$ cat config.mk
export PLATFORM = ihp-sg13g2
export DESIGN_NAME = message_stream_arbiter_flat
export DESIGN_NICKNAME = d
export VERILOG_FILES = /design/src/rtl/message_stream_arbiter_if.sv /design/src/rtl/message_stream_arbiter.sv /design/src/flat_wrapper.sv
export SDC_FILE = /design/constraint.sdc
export NUM_CORES = 1
export LEC_CHECK = 0
export BUFFER_PORTS_ARGS = -buffer_cell sg13g2_buf_2
export CAP_MARGIN = 20
export CELL_PAD_IN_SITES_DETAIL_PLACEMENT = 1
export CELL_PAD_IN_SITES_GLOBAL_PLACEMENT = 2
export CORE_AREA = 22 22 118 215
export CTS_BUF_LIST = sg13g2_buf_8
export CTS_CLUSTER_SIZE = 8
export DETAILED_ROUTE_END_ITERATION = 12
export DIE_AREA = 0 0 140 237
export GPL_TIMING_DRIVEN = 1
export MAX_ROUTING_LAYER = Metal4
export PLACE_DENSITY_LB_ADDON = 0.1
export SYNTH_ARGS = -nofsm -noshare
export SYNTH_HDL_FRONTEND = slang
export SYNTH_SLANG_ARGS = --single-unit
export TNS_END_PERCENT = 100
$ cat constraint.sdc
create_clock -name clk -period 2 [get_ports clk]
set_clock_uncertainty 0.15 [all_clocks]
set_input_delay 0.1 -clock clk [delete_from_list [all_inputs] [get_ports clk]]
set_output_delay 0.1 -clock clk [all_outputs]
set_load 0.05 [all_outputs]
$ cat src/rtl/message_stream_arbiter_if.sv
// rtl/message_stream_arbiter_if.sv - handshake bundle between input buffers, arbiter and downstream sink
//
// Purpose: groups the buffer-side and sink-side signals of message_stream_arbiter.
// Ports (signals):
//   in_data       head words, stream i at [WIDTH*(i+1)-1 -: WIDTH]
//   in_full       per-stream head word valid
//   read_deletes  one-hot pop pulse back to the input buffers
//   out_data      forwarded word
//   out_nd        out_data valid pulse
//   out_ready     downstream accepts a word this cycle
//   grant         stream currently owning the output
//   busy          inside a packet (body words remaining)
//   error         protocol error / timeout pulse
// Modports: master = arbiter side, slave = buffers + sink side.

interface message_stream_arbiter_if #(
    parameter int N_STREAMS     = 4,
    parameter int LOG_N_STREAMS = 2,
    parameter int WIDTH         = 32
);
    logic [WIDTH*N_STREAMS-1:0] in_data;
    logic [N_STREAMS-1:0]       in_full;
    logic [N_STREAMS-1:0]       read_deletes;
    logic [WIDTH-1:0]           out_data;
    logic                       out_nd;
    logic                       out_ready;
    logic [LOG_N_STREAMS-1:0]   grant;
    logic                       busy;
    logic                       error;

    modport master (
        input  in_data, in_full, out_ready,
        output read_deletes, out_data, out_nd, grant, busy, error
    );

    modport slave (
        output in_data, in_full, out_ready,
        input  read_deletes, out_data, out_nd, grant, busy, error
    );
endinterface

$ cat src/rtl/message_stream_arbiter.sv
// rtl/message_stream_arbiter.sv - packet-atomic round-robin arbiter onto one message output
//
// Purpose: shares one registered message output between N_STREAMS input buffers.
//   A header word (bit WIDTH-1 set) carries the body length in
//   [WIDTH-2 -: LOG_MAX_PACKET_LENGTH]; once a header is granted, the whole
//   body of that stream is forwarded before another stream is served.
//   Non-header words at packet start are popped and dropped with an error pulse.
// Ports:
//   clk   clock
//   rst   synchronous reset, active-high
//   bus   message_stream_arbiter_if.master (in_data, in_full, read_deletes,
//         out_data, out_nd, out_ready, grant, busy, error)
// Optional build macro: MSA_TIMEOUT_EN - abandons a packet whose granted stream
//   stays empty for TIMEOUT_CYCLES body cycles.

module message_stream_arbiter #(
    parameter int N_STREAMS             = 4,
    parameter int LOG_N_STREAMS         = 2,
    parameter int WIDTH                 = 32,
    parameter int LOG_MAX_PACKET_LENGTH = 10,
    parameter int TIMEOUT_CYCLES        = 256,
    parameter int LOG_TIMEOUT_CYCLES    = 8
) (
    input  logic                   clk,
    input  logic                   rst,
    message_stream_arbiter_if.master bus
);
    localparam logic [1:0] S_SELECT = 2'd0;
    localparam logic [1:0] S_HEAD   = 2'd1;
    localparam logic [1:0] S_BODY   = 2'd2;
    localparam logic [1:0] S_GAP    = 2'd3;

    logic [1:0]                       state_q, state_d;
    logic [LOG_N_STREAMS-1:0]         ptr_q, ptr_d;
    logic [LOG_N_STREAMS-1:0]         grant_q, grant_d;
    logic [LOG_MAX_PACKET_LENGTH-1:0] remaining_q, remaining_d;
    logic                             busy_q, busy_d;
    logic                             out_nd_q, out_nd_d;
    logic                             error_q, error_d;
    logic [WIDTH-1:0]                 out_data_q, out_data_d;
    logic [N_STREAMS-1:0]             read_deletes_q, read_deletes_d;

    logic [WIDTH-1:0]                 head_word;
    logic [LOG_MAX_PACKET_LENGTH-1:0] head_len;
    logic                             head_valid;
    logic                             fire;
    logic [N_STREAMS-1:0]             pop_onehot;
    logic                             found;
    logic [LOG_N_STREAMS-1:0]         next_sel;
    logic [LOG_N_STREAMS-1:0]         cand;

`ifdef MSA_TIMEOUT_EN
    logic [LOG_TIMEOUT_CYCLES-1:0]    stall_q, stall_d;
`else
    logic                             unused_timeout_cfg;
    assign unused_timeout_cfg = ^{TIMEOUT_CYCLES[0], LOG_TIMEOUT_CYCLES[0]};
`endif

    assign head_word  = bus.in_data[WIDTH*grant_q +: WIDTH];
    assign head_len   = head_word[WIDTH-2 -: LOG_MAX_PACKET_LENGTH];
    assign head_valid = bus.in_full[grant_q];
    assign fire       = head_valid && bus.out_ready;
    assign pop_onehot = {{(N_STREAMS-1){1'b0}}, 1'b1} << grant_q;

    // Round-robin search starting just after the last served stream.
    always_comb begin
        found    = 1'b0;
        next_sel = ptr_q;
        cand     = '0;
        for (int k = 1; k <= N_STREAMS; k++) begin
            cand = LOG_N_STREAMS'((int'(ptr_q) + k) % N_STREAMS);
            if (!found && bus.in_full[cand]) begin
                found    = 1'b1;
                next_sel = cand;
            end
        end
    end

    always_comb begin
        state_d        = state_q;
        ptr_d          = ptr_q;
        grant_d        = grant_q;
        remaining_d    = remaining_q;
        busy_d         = busy_q;
        out_nd_d       = 1'b0;
        out_data_d     = '0;
        error_d        = 1'b0;
        read_deletes_d = '0;
`ifdef MSA_TIMEOUT_EN
        stall_d        = stall_q;
`endif
        case (state_q)
            S_SELECT: begin
                if (found) begin
                    grant_d = next_sel;
                    state_d = S_HEAD;
                end
            end
            S_HEAD: begin
                if (fire) begin
                    read_deletes_d = pop_onehot;
                    ptr_d          = grant_q;
                    state_d        = S_GAP;
                    if (head_word[WIDTH-1]) begin
                        out_nd_d    = 1'b1;
                        out_data_d  = head_word;
                        remaining_d = head_len;
                        busy_d      = (head_len != '0);
                    end else begin
                        error_d = 1'b1;
                    end
                end
            end
            S_BODY: begin
                if (fire) begin
                    read_deletes_d = pop_onehot;
                    out_nd_d       = 1'b1;
                    out_data_d     = head_word;
                    state_d        = S_GAP;
                    if (remaining_q != '0) begin
                        remaining_d = remaining_q - 1'b1;
                    end
                    if (remaining_q <= LOG_MAX_PACKET_LENGTH'(1)) begin
                        busy_d = 1'b0;
                    end
                end
`ifdef MSA_TIMEOUT_EN
                // Only an empty granted buffer counts as a stall; downstream
                // back-pressure is not the source's fault.
                else if (!head_valid && bus.out_ready) begin
                    if (stall_q == LOG_TIMEOUT_CYCLES'(TIMEOUT_CYCLES - 1)) begin
                        error_d     = 1'b1;
                        busy_d      = 1'b0;
                        remaining_d = '0;
                        stall_d     = '0;
                        state_d     = S_SELECT;
                    end else begin
                        stall_d = stall_q + 1'b1;
                    end
                end
`endif
            end
            S_GAP: begin
                // Lets the popped buffer present its next head word; busy
                // still set means body words remain.
                state_d = busy_q ? S_BODY : S_SELECT;
            end
            default: state_d = S_SELECT;
        endcase
`ifdef MSA_TIMEOUT_EN
        if (read_deletes_d != '0) begin
            stall_d = '0;
        end
`endif
    end

    always_ff @(posedge clk) begin
        if (rst) begin
            state_q        <= S_SELECT;
            ptr_q          <= LOG_N_STREAMS'(N_STREAMS - 1);
            grant_q        <= '0;
            remaining_q    <= '0;
            busy_q         <= 1'b0;
            out_nd_q       <= 1'b0;
            error_q        <= 1'b0;
            out_data_q     <= '0;
            read_deletes_q <= '0;
`ifdef MSA_TIMEOUT_EN
            stall_q        <= '0;
`endif
        end else begin
            state_q        <= state_d;
            ptr_q          <= ptr_d;
            grant_q        <= grant_d;
            remaining_q    <= remaining_d;
            busy_q         <= busy_d;
            out_nd_q       <= out_nd_d;
            error_q        <= error_d;
            out_data_q     <= out_data_d;
            read_deletes_q <= read_deletes_d;
`ifdef MSA_TIMEOUT_EN
            stall_q        <= stall_d;
`endif
        end
    end

    assign bus.read_deletes = read_deletes_q;
    assign bus.out_data     = out_data_q;
    assign bus.out_nd       = out_nd_q;
    assign bus.grant        = grant_q;
    assign bus.busy         = busy_q;
    assign bus.error        = error_q;
endmodule
$ cat src/flat_wrapper.sv
// flat-port wrapper written by rule: the top's interface ports become plain ports
module message_stream_arbiter_flat 
#(
    parameter int N_STREAMS             = 4,
    parameter int LOG_N_STREAMS         = 2,
    parameter int WIDTH                 = 32,
    parameter int LOG_MAX_PACKET_LENGTH = 10,
    parameter int TIMEOUT_CYCLES        = 256,
    parameter int LOG_TIMEOUT_CYCLES    = 8
)
  (clk, rst, bus_in_data, bus_in_full, bus_out_ready, bus_read_deletes, bus_out_data, bus_out_nd, bus_grant, bus_busy, bus_error);
  message_stream_arbiter_if #(.N_STREAMS(N_STREAMS), .LOG_N_STREAMS(LOG_N_STREAMS), .WIDTH(WIDTH)) bus_i ();
  input  logic clk;
  input  logic rst;
  input wire logic [$bits(bus_i.in_data)-1:0] bus_in_data;
  input wire logic [$bits(bus_i.in_full)-1:0] bus_in_full;
  input wire logic [$bits(bus_i.out_ready)-1:0] bus_out_ready;
  output wire logic [$bits(bus_i.read_deletes)-1:0] bus_read_deletes;
  output wire logic [$bits(bus_i.out_data)-1:0] bus_out_data;
  output wire logic [$bits(bus_i.out_nd)-1:0] bus_out_nd;
  output wire logic [$bits(bus_i.grant)-1:0] bus_grant;
  output wire logic [$bits(bus_i.busy)-1:0] bus_busy;
  output wire logic [$bits(bus_i.error)-1:0] bus_error;
  assign bus_i.in_data = bus_in_data;
  assign bus_i.in_full = bus_in_full;
  assign bus_i.out_ready = bus_out_ready;
  assign bus_read_deletes = bus_i.read_deletes;
  assign bus_out_data = bus_i.out_data;
  assign bus_out_nd = bus_i.out_nd;
  assign bus_grant = bus_i.grant;
  assign bus_busy = bus_i.busy;
  assign bus_error = bus_i.error;
  message_stream_arbiter #(.N_STREAMS(N_STREAMS), .LOG_N_STREAMS(LOG_N_STREAMS), .WIDTH(WIDTH), .LOG_MAX_PACKET_LENGTH(LOG_MAX_PACKET_LENGTH), .TIMEOUT_CYCLES(TIMEOUT_CYCLES), .LOG_TIMEOUT_CYCLES(LOG_TIMEOUT_CYCLES)) u_core (.clk(clk), .rst(rst), .bus(bus_i));
endmodule
Yosys cells after proc, flatten, opt, wreduce, memory -nomap -nowiden. Index checks and enable logic that the tools add are counted.

Bits of input ports: 135. Register bits after elaboration: 55. Word-level logic and storage cells: 95. Output and inout bits: 41.

Add/sub/neg operators: 5. Magnitude comparators: 6. Reductions and logical operators: 19. Muxes and demuxes: 41. Equality and inequality tests: 10. Shift-type cells: 2. Bitwise logic cells: 3.

Operators by type and width (number): $shiftx A128 B8 Y32 (1); $mux W32 (3); $pmux W32 S2 (1); $mux W10 (4); $pmux W10 S2 (1); $reduce_bool A10 Y1 (2); $mux W1 (17); $lt A2 B3 Y1 const B (5); $mux W2 (7); $ne A2 B1 Y1 const B (7); $bmux W1 S2 (5); $le A10 B1 Y1 const B (1); $reduce_and A5 Y1 (2); $sub A10 B1 Y10 const B (1); $pmux W2 S3 (1); $reduce_and A2 Y1 (3); $reduce_or A3 Y1 (2); $add A2 B1 Y2 const B (2); $add A2 B2 Y2 const B (2); $eq A2 B2 Y1 const B (2); $logic_and A1 B1 Y1 (4); $pmux W1 S2 (2); $shl A1 B2 Y4 const A (1); $logic_not A1 Y1 (3); other kinds (5) (7).

Depth between registers and ports, before layout. Gate-level depths: netlist (run 1).

Depth in word-level cells: 15. Gate-level depth with buffers: 8. Mapped depth without buffers: 5.

Least setup slack after synthesis (run 1). Ideal clock, no wire load.

Path type: register -> register. From: reg u_core.grant_q[0] (netlist: u_core.bus.grant[0]). To: reg u_core.busy_q (netlist: u_core.bus.busy). Data required time: 1.731 ns. Buffers on the path: 2. Cell stages (with the launch flop): 8. Period minus slack after synthesis: 1.537 ns. Path slack: 0.463 ns. Library setup time: 0.119 ns. Arrival: 1.269 ns. Cells stage by stage: dfrbpq_1 -> buf_8 -> buf_16 -> mux4_1 -> or4_1 -> nor4_2 -> nor3_1 -> a21o_1.

Cells in the longest elaborated chain, start to end: 5. Elaborated cells between the ends (all ways): 12. Those cells by class: eq/ne (3); shift (1); mux (5); reduce/logical (3).

RTL lines: start, declared (RTL line message_stream_arbiter.sv:35) `logic [LOG_N_STREAMS-1:0] grant_q, grant_d;`; start signal, assigned (RTL line message_stream_arbiter.sv:174) `grant_q <= grant_d;`; $shiftx A128 B8 Y32 or $bmux W1 S2 (tied branches) (RTL line message_stream_arbiter.sv:59, message_stream_arbiter.sv:61); $reduce_bool A10 Y1 or $mux W1 (tied branches) (RTL line message_stream_arbiter.sv:108, message_stream_arbiter.sv:61); $mux W1 or $logic_and A1 B1 Y1 (tied branches) (RTL line message_stream_arbiter.sv:104, message_stream_arbiter.sv:62); $mux W1 or $ne A2 B1 Y1 (tied branches); $pmux W1 S2 or $reduce_and A5 Y1 (tied branches); end signal, assigned (RTL line message_stream_arbiter.sv:176) `busy_q <= busy_d;`; end, declared (RTL line message_stream_arbiter.sv:37) `logic busy_q, busy_d;`.

Parallel ways exist; a longest one is shown, timed or not. The select of a mux whose other input is x is not followed. A chain may end at the register's enable or synchronous reset.

Final worst setup path (run 1).
From: reg u_core.grant_q[1] (netlist: u_core.bus.grant[1]). To: reg u_core.remaining_q[7].

Cells in the longest elaborated chain, start to end: 5. Elaborated cells between the ends (all ways): 11. Those cells by class: eq/ne (3); shift (1); mux (5); reduce/logical (2).

RTL lines: parallel branches: the longest is 5 deep, another holds $shiftx A128 B8 Y32; end signal, assigned (RTL line message_stream_arbiter.sv:175) `remaining_q <= remaining_d;`; end, declared (RTL line message_stream_arbiter.sv:36) `logic [LOG_MAX_PACKET_LENGTH-1:0] remaining_q, remaining_d;`.

Parallel ways; which one is timed is not known. The select of a mux whose other input is x is not followed.

==> summary.md, run 1 <==
| Metric | Value |
|---|---|
| Status | `completed` |
| Final setup violation count | `0` |
| Final hold violation count | `0` |
| Final cycle utilization of the critical path | `0.863` |
| 1st-iter DRT viols | `128` |
| Clock Tree Buf Depth | `2` |
| Min cycle time layout | `1.73 ns` |
| Syn avg cell area | `20.8 sq um` |
| DR WL/cell | `32.7 um` |
| Setup Crit Path Kind | `reg2reg` |
| Leak | `608 nW` |
| Vias per cell | `5.51` |
| Placer's final routability congestion estimate | `0.801` |
| Tap cells | `0` |
| Worst VDD drop | `2.59 mV` |
| Cells after synthesis | `299` |
| Sw Ratio | `0.196` |
| Width of the die | `140 um` |
| Setup TNS | `0 ns` |
| Metal3 Use GR | `0.120` |
| Sequential cell area | `2690 sq um` |
| # Post-CTS Setup Buffers | `0` |
| Initial Util | `0.345` |
| Core Rows | `50` |
| P_sw | `0.533 mW` |
| P_int | `2.19 mW` |
| Final WL | `17900 um` |
| Metal4 GRT Util | `0.000717` |
| Gr ovfl total | `0` |
| Core box area | `18100 sq um` |
| Crit. End Element | `flip-flop` |
| Post-synth top flop | `dfrbpq_1` |
| Most frequent cells in the layout | `buf_2, dfrbpq_1, tiehi` |
| Startpoint Class | `flip-flop` |
| Area occupied by multi-input gates | `3010 sq um` |
| Clock Sinks | `55` |
| Ys Warns | `1` |
| Max Cap Viol | `0` |
| Area grow syn2layout | `32.6%` |
| Filler Cell Count | `1258` |
| H-tree lvl count | `3` |
| Layer carrying the most global-route usage | `Metal2` |
| Reg2reg setup slack | `0.27 ns` |
| Root Buffer Master | `buf_8` |
| Post-layout net count | `685` |
| DP Area | `8020 sq um` |
| First-pass GRT wire length | `26400 um` |
| Post-DRT Antenna Nets | `0` |
| I/O Pins | `176` |
| Hold Path Class | `in2reg` |
| Synth Cell Area | `6230 sq um` |
| Part of the power in combinational logic | `0.215` |
| Register area share after synthesis | `0.433` |
| Worst-path clk slew | `0.03 ns` |
| Die H | `237 um` |
| Max-slew violation count | `0` |
| Leading cell type in the layout, fill and taps excluded | `buf_2` |
| Critical Path AT | `1.62 ns` |
| Fin area | `8260 sq um` |
| Port bufs | `175` |
| TritonCTS Buffers | `9` |
| Initial antenna violation count | `0` |
| Die ar. | `33200 sq um` |
| Ant. Diodes | `0` |
| GRT Util Overall | `0.106` |
| Yosys cell types | `35` |
| Largest net degree at the start of global routing | `9` |
| Flip-flop and latch count after synthesis | `55` |
| CP Data Required Time | `1.90 ns` |
| Max-fanout violation count | `0` |
| Max Freq | `0.580 GHz` |
| Worst-margin pin slew | `0.419 ns` |
| Worst skew pair latency | `0.18 ns` |
| TritonCTS clock tree | `done` |
| GR Util Metal2 | `0.192` |
| RSZ-0062 raised after global routing | `no` |
| DP Wirelength | `15500 um` |
| Clock share of power | `0.217` |
| Vias in the first global route | `3370` |
| Power, Total | `2.72 mW` |
| DRC viols | `0` |
| Util after Layout | `0.457` |
| Layout cell share with drive strength beyond 1 | `0.366` |
| Maximum fanout along the worst path | `8` |
| Pre-Repair DR Iteration Count | `4` |
| Register share of total power | `0.568` |
| Pwr/cell area | `329 nW/um^2` |
| Via count | `3023` |
| Slew HR | `0.833` |
power by group through the flow:
stage,clock (mW),sequential (mW),combinational [mW]
finish,0.590,1.55,0.584
global route,0.662,1.55,0.632
global placement,0,1.56,0.581
CTS,0.617,1.55,0.587
detailed placement,0,1.56,0.583
floorplan,0,1.59,0.405
synthesized netlist by cell type, types with 2 or more instances:
| cell type | n | area share |
|---|---|---|
| a21o_1 | 2 | 0.0041 |
| a21oi_1 | 20 | 0.029 |
| a221oi_1 | 4 | 0.0093 |
| a22oi_1 | 3 | 0.0052 |
| and2_1 | 9 | 0.013 |
| buf_1 | 5 | 0.0058 |
| buf_16 | 2 | 0.015 |
| buf_2 | 5 | 0.0073 |
| buf_4 | 3 | 0.0070 |
| buf_8 | 10 | 0.038 |
| dfrbpq_1 | 55 | 0.43 |
| inv_1 | 9 | 0.0079 |
| mux2_1 | 6 | 0.017 |
| mux4_1 | 32 | 0.20 |
| nand2_1 | 2 | 0.0023 |
| nand2b_1 | 11 | 0.016 |
| nand3b_1 | 3 | 0.0061 |
| nor2_1 | 23 | 0.027 |
| nor2b_1 | 38 | 0.055 |
| nor3_1 | 17 | 0.025 |
| nor4_1 | 2 | 0.0035 |
| nor4_2 | 2 | 0.0070 |
| o21ai_1 | 12 | 0.017 |
| or2_1 | 3 | 0.0044 |
| or4_1 | 4 | 0.0093 |
| or4_2 | 8 | 0.021 |
worst max-delay path: stages (launching register included):
cell      delay (ns)
dfrbpq_1        0.30
buf_1           0.23
mux2_1          0.15
a22oi_1         0.08
a21o_1          0.21
buf_1           0.17
or4_2           0.25
o21ai_1         0.05
what timing repair did:
item                      CTS  global route
hold buffers                1             0
resized for setup           0             0
hold endpoints to repair    1             0
state kept, by name, indices dropped and copies added (netlist names):
register,flops
u_core.bus.busy,1
u_core.state_q,2
u_core.bus.grant,2
u_core.bus.out_nd,1
u_core.remaining_q,10
u_core.bus.read_deletes,4
u_core.bus.out_data,32
u_core.bus.error,1
u_core.ptr_q,2
worst paths after layout:
check / to / startpoint / cells past startpoint
worst min-delay path: u_core.bus.busy / bus_out_ready / 4
worst max register to register: u_core.remaining_q[7] / u_core.bus.grant[1] / 7
worst max-delay path: u_core.remaining_q[7] / u_core.bus.grant[1] / 7
worst min register to register: u_core.remaining_q[3] / u_core.remaining_q[3] / 2
cells by family after synthesis:
family,after synthesis,synth area share
flops,55,0.433
other cells,1,0.00117
compound gates,41,0.0652
buf+inv,35,0.0827
mux,39,0.216
simple gates,128,0.202
area by class of cell:
class,count,share of cell area
multi-input combinational,208,0.365
sequential,55,0.326
timing repair buffer,212,0.228
tie,55,0.0483
clock buffer,9,0.0257
inverter,9,0.00593
clock inverter,1,0.000659
per-stage QoR:
| stage | worst slack, ns | cells | hold slack [ns] |
|---|---|---|---|
| 6_report | 0.274 | 549 | 0.0823 |
| 4_1_cts | 0.275 | 549 | 0.0602 |
| 5_1_grt | 0.166 | 549 | 0.0740 |
| 2_1_floorplan | 0.463 | 353 | 0.133 |
| 3_3_place_gp | 0.389 | 538 | 0.169 |
| 3_5_place_dp | 0.305 | 538 | 0.169 |
metal layers:
metal | wire length (um) | vias to the layer above
Metal1 | - | 1618
Metal2 | 9090 | 1360
Metal3 | 8550 | 45
Metal4 | 296 | 0
Metal5 | 0 | -
Note: power is estimated with default switching activity, not from simulation.
==> inputs of run 2 (changes only) <==
Settings changed: CORE_AREA 22 22 118 215 to 22 22 178 142, DIE_AREA 0 0 140 237 to 0 0 200 164.
==> summary.md, run 2 (synthesis results as in run 1) <==
| Metric | Value |
|---|---|
| Tap cells | `0` |
| Pre-Repair DR Iteration Count | `4` |
| DR WL/cell | `33.9 um` |
| Hold Path Class | `in2reg` |
| Fin area | `8220 sq um` |
| CTS resizes | `0` |
| Hold_buf cts | `0` |
| Startpoint Class | `flip-flop` |
| Setup TNS | `0 ns` |
| Die ar. | `32800 sq um` |
| DP Cell Count | `538` |
| Placer's final routability congestion estimate | `0.692` |
| Ant. Diodes | `0` |
| Power, Total | `2.73 mW` |
| TritonCTS Buffers | `9` |
| H-tree lvl count | `3` |
| Util after Layout | `0.451` |
| Slew HR | `0.828` |
| Largest net degree at the start of global routing | `9` |
| Vias in the first global route | `3397` |
| Clock share of power | `0.222` |
| Clock Sinks | `55` |
| 1st-iter DRT viols | `117` |
| Max reg flops | `32` |
| Ordered list of cells on the worst path | `mux2_1 > and3_1 > a221oi_1 > or2_1 > buf_2 > buf_1 > nor2b_1` |
| Max Cap Viol | `0` |
| DRC viols | `0` |
| Worst skew pair latency | `0.18 ns` |
| Maximum fanout along the worst path | `8` |
| DP Area | `8010 sq um` |
| Critical Path AT | `1.53 ns` |
| Filler Cell Count | `1275` |
| Sw Ratio | `0.201` |
| Layout cell share with drive strength beyond 1 | `0.365` |
| Via count | `2991` |
| Initial Util | `0.342` |
| Area occupied by multi-input gates | `3010 sq um` |
| Worst-path clk slew | `0.03 ns` |
| Root Buffer Master | `buf_8` |
| Gr ovfl total | `0` |
| Min cycle time layout | `1.62 ns` |
| Core Rows | `31` |
| Die H | `164 um` |
| Post-place setup slack | `0.353 ns` |
| Vias per cell | `5.46` |
| Area grow syn2layout | `32.0%` |
| TritonCTS clock tree | `done` |
| Leak | `621 nW` |
| Worst path buffer plus inverter count | `2` |
| GR Util Metal2 | `0.200` |
| Post-layout net count | `684` |
| Final hold slack | `0.0698 ns` |
| Setup Crit Path Kind | `reg2reg` |
| Sequential cell area | `2690 sq um` |
| Width of the die | `200 um` |
| Core box area | `18200 sq um` |
| Status | `completed` |
| Worst path slowest cell | `dfrbpq_1` |
| Port bufs | `175` |
| Worst VDD drop | `9.23 mV` |
| I/O Pins | `176` |
| Crit. End Element | `flip-flop` |
| Part of the power in combinational logic | `0.212` |
| Worst-margin pin slew | `0.431 ns` |
| RSZ-0062 raised after global routing | `no` |
| First-pass GRT wire length | `26400 um` |
| Max-slew violation count | `0` |
| # Post-CTS Setup Buffers | `0` |
| Non-Filler Instances | `548` |
| Final setup violation count | `0` |
| Final cycle utilization of the critical path | `0.810` |
| Initial antenna violation count | `0` |
| Pwr/cell area | `332 nW/um^2` |
| Max Freq | `0.617 GHz` |
| Layer carrying the most global-route usage | `Metal2` |
| Register share of total power | `0.565` |
| Final hold violation count | `0` |
| Final WL | `18600 um` |
| Metal4 GRT Util | `0` |
| Metal3 Use GR | `0.110` |
| Worst setup margin | `0.380 ns` |
| P_int | `2.18 mW` |
| DP Wirelength | `16000 um` |
| P_sw | `0.548 mW` |
| Post-DRT Antenna Nets | `0` |
| GRT Util Overall | `0.104` |
| Most frequent cells in the layout | `buf_2, dfrbpq_1, tiehi` |
| Max-fanout violation count | `0` |
| Clock Tree Buf Depth | `2` |
| Leading cell type in the layout, fill and taps excluded | `buf_2` |
| CP Data Required Time | `1.91 ns` |
| CP max stage delay | `0.29 ns` |
| CP top delay family | `simple AND/OR/NAND/NOR gates` |
==> run 2: cell type report <==
class	instances	area share
multi-input cells	208	0.366
tie cells	55	0.0485
clock buffers	9	0.0258
inverters	9	0.00596
clock inverters	1	0.000662
flip-flops and latches	55	0.328
repair buffers	211	0.225
==> run 2: power groups by stage <==
stage	sequential (mW)	clock [mW]	combinational, mW
finish	1.54	0.607	0.580
global route	1.55	0.666	0.623
CTS	1.54	0.628	0.583
detailed placement	1.56	0	0.581
global placement	1.56	0	0.578
floorplan	1.59	0	0.405
==> run 2: worst min-delay path: stages <==
cell	delay (ns)
buf_2	0.07
nand3b_1	0.07
nor3_1	0.05
a21o_1	0.07
==> run 2: layer usage <==
metal,up-vias,routed length (um)
Metal5,-,0
Metal1,1616,-
Metal4,0,141
Metal3,24,7330
Metal2,1351,11100
==> run 2: worst paths after layout <==
path                                            start                       to  slack (ns)  cells after the start
worst max-delay path              u_core.bus.grant[1]  u_core.bus.out_data[14]        0.38                      7
worst min-delay path                    bus_out_ready          u_core.bus.busy        0.07                      4
worst max register to register    u_core.bus.grant[1]  u_core.bus.out_data[14]        0.38                      7
worst min register to register  u_core.remaining_q[3]    u_core.remaining_q[3]        0.18                      2
==> inputs of run 3 (changes only) <==
Settings changed: CORE_AREA 22 22 178 142 to 22 22 193 153, DIE_AREA 0 0 200 164 to 0 0 215 175.
Clock period 2 ns to 1.3 ns, I/O delays scaled along.
==> summary.md, run 3 (synthesis results as in run 1) <==
| Metric | Value |
|---|---|
| TritonCTS Buffers | `9` |
| Worst VDD drop | `18.6 mV` |
| Filler Cell Count | `1536` |
| Min cycle time layout | `1.42 ns` |
| Failing checks | `setup timing` |
| Crit. End Element | `flip-flop` |
| Power, Total | `4.43 mW` |
| Max-slew violation count | `0` |
| Port bufs | `175` |
| TritonCTS clock tree | `done` |
| Layout cell share with drive strength beyond 1 | `0.417` |
| Worst setup margin | `-0.118 ns` |
| DP Wirelength | `16900 um` |
| Worst hold start | `rst` |
| Vias in the first global route | `3716` |
| Worst Hold Path Cells | `3` |
| Area occupied by multi-input gates | `3100 sq um` |
| Critical Path AT | `1.32 ns` |
| Wire length on Metal2 | `10100 um` |
| Die H | `175 um` |
| Metal4 routed WL | `236 um` |
| Max Cap Viol | `0` |
| Clock Sinks | `55` |
| H-tree lvl count | `3` |
| I/O Pins | `176` |
| Metal3 wire length | `8870 um` |
| Hold Path End | `u_core.remaining_q[6]` |
| Worst r2r src | `u_core.bus.grant[1]` |
| Setup TNS | `-2.82 ns` |
| Worst skew pair latency | `0.18 ns` |
| Post-layout net count | `738` |
| Final hold violation count | `0` |
| Post-place setup slack | `-0.135 ns` |
| Final WL | `19300 um` |
| Max Freq | `0.705 GHz` |
| Area grow syn2layout | `48.0%` |
| Width of the die | `215 um` |
| 1st-iter DRT viols | `147` |
| Via count | `3214` |
| Pre-Repair DR Iteration Count | `4` |
| Root Buffer Master | `buf_8` |
| Worst path slowest cell | `dfrbpq_2` |
| Most frequent cells in the layout | `buf_2, buf_1, tiehi` |
| Tap cells | `0` |
| Ant. Diodes | `0` |
| RSZ-0062 raised after global routing | `yes` |
| CP max stage delay | `0.23 ns` |
| Final setup violation count | `44` |
| Reg2reg setup slack | `-0.12 ns` |
| Worst-margin pin slew | `0.333 ns` |
| R2R Path End | `u_core.bus.busy` |
| GRT Util Overall | `0.0930` |
| DP Area | `8610 sq um` |
| Fin area | `9220 sq um` |
| Die ar. | `37600 sq um` |
| Hold Path Class | `in2reg` |
| Maximum fanout along the worst path | `8` |
| Initial Util | `0.284` |
| DRC viols | `0` |
| Slew HR | `0.867` |
| Ordered list of cells on the worst path | `buf_2 > mux2_1 > a221oi_1 > buf_4 > buf_1 > or3_1 > a21o_1` |
| DR WL/cell | `31.7 um` |
| Startpoint Class | `flip-flop` |
| Post-DRT Antenna Nets | `0` |
| Final cycle utilization of the critical path | `1.09` |
| Leak | `805 nW` |
| Leading cell type in the layout, fill and taps excluded | `buf_2` |
| Clock Tree Buf Depth | `2` |
| Core box area | `22000 sq um` |
| Pwr/cell area | `480 nW/um^2` |
| Status | `complete, but fails checks` |
| Placer's final routability congestion estimate | `0.692` |
| Largest net degree at the start of global routing | `9` |
| Core Rows | `34` |
| CP Data Required Time | `1.21 ns` |
| Util after Layout | `0.420` |
| Initial antenna violation count | `0` |
| Sequential cell area | `2700 sq um` |
| Max reg flops | `32` |
| Setup Crit Path Kind | `reg2reg` |
| Gr ovfl total | `0` |
| Worst-path clk slew | `0.03 ns` |
| R2R cell count | `7` |
| Vias per cell | `5.29` |
| First-pass GRT wire length | `27800 um` |
| Max-fanout violation count | `0` |
[run 3: changes by cell type in the layout (fill, tap and decap cells not counted), sizes merged]
| cell | before | now |
|---|---|---|
| buf | 220 | 274 |
| inv | 10 | 15 |
[run 3: final cells by class]
cell class,count,area share
multi-input cells,208,0.336
repair buffers,265,0.295
inverters,9,0.00610
tie cells,55,0.0433
clock inverters,6,0.00354
flip-flops and latches,55,0.293
clock buffers,9,0.0230
[run 3: critical path, delay by kind of cell, from the launching register on]
| kind | cells | cell delay (ns) |
|---|---|---|
| buffers and inverters | 3 | 0.39 |
| AO/OA/AOI/OAI | 2 | 0.28 |
| flip-flops | 1 | 0.23 |
| multiplexers | 1 | 0.17 |
| AND/OR/NAND/NOR | 1 | 0.09 |
[run 3: metrics by stage]
stage	std cells	hold slack [ns]
2_1_floorplan	353	0.0982
3_3_place_gp	584	0.177
3_5_place_dp	584	0.193
4_1_cts	604	0.00827
5_1_grt	607	0.0302
6_report	607	0.0187
[run 3: routing by layer]
| metal | up-vias | share of wire | global-route usage |
|---|---|---|---|
| Metal4 | 0 | 0.012 | 0 |
| Metal5 | - | 0 | - |
| Metal3 | 30 | 0.46 | 0.113 |
| Metal2 | 1456 | 0.53 | 0.160 |
| Metal1 | 1728 | - | - |
[run 3: timing repair]
| action | 4_1_cts | 5_1_grt |
|---|---|---|
| gates resized for setup | 19 | 24 |
| endpoints found under the setup margin | 48 | 52 |
| hold buffers | 0 | 0 |
| pin swaps | 8 | 11 |
| setup buffers | 5 | 4 |
[run 3: worst max path at each step]
stage	slack, ns	cells after the start	startpoint	end
after global routing	-0.22	7	u_core.bus.grant[1]	u_core.remaining_q[2]
after detailed placement	-0.14	7	u_core.bus.grant[1]	u_core.remaining_q[9]
final	-0.12	7	u_core.bus.grant[1]	u_core.bus.busy
after floorplan	-0.14	7	u_core.bus.grant[0]	u_core.bus.busy
after CTS	-0.14	7	u_core.bus.grant[1]	u_core.remaining_q[9]
after global placement	-0.08	8	u_core.bus.grant[0]	u_core.bus.read_deletes[1]
[run 3: where the power goes]
group | total (mW) | switching [mW] | internal, mW
Sequential | 2.37 | 0.0225 | 2.35
Combinational | 1.10 | 0.444 | 0.653
Clock | 0.960 | 0.434 | 0.525
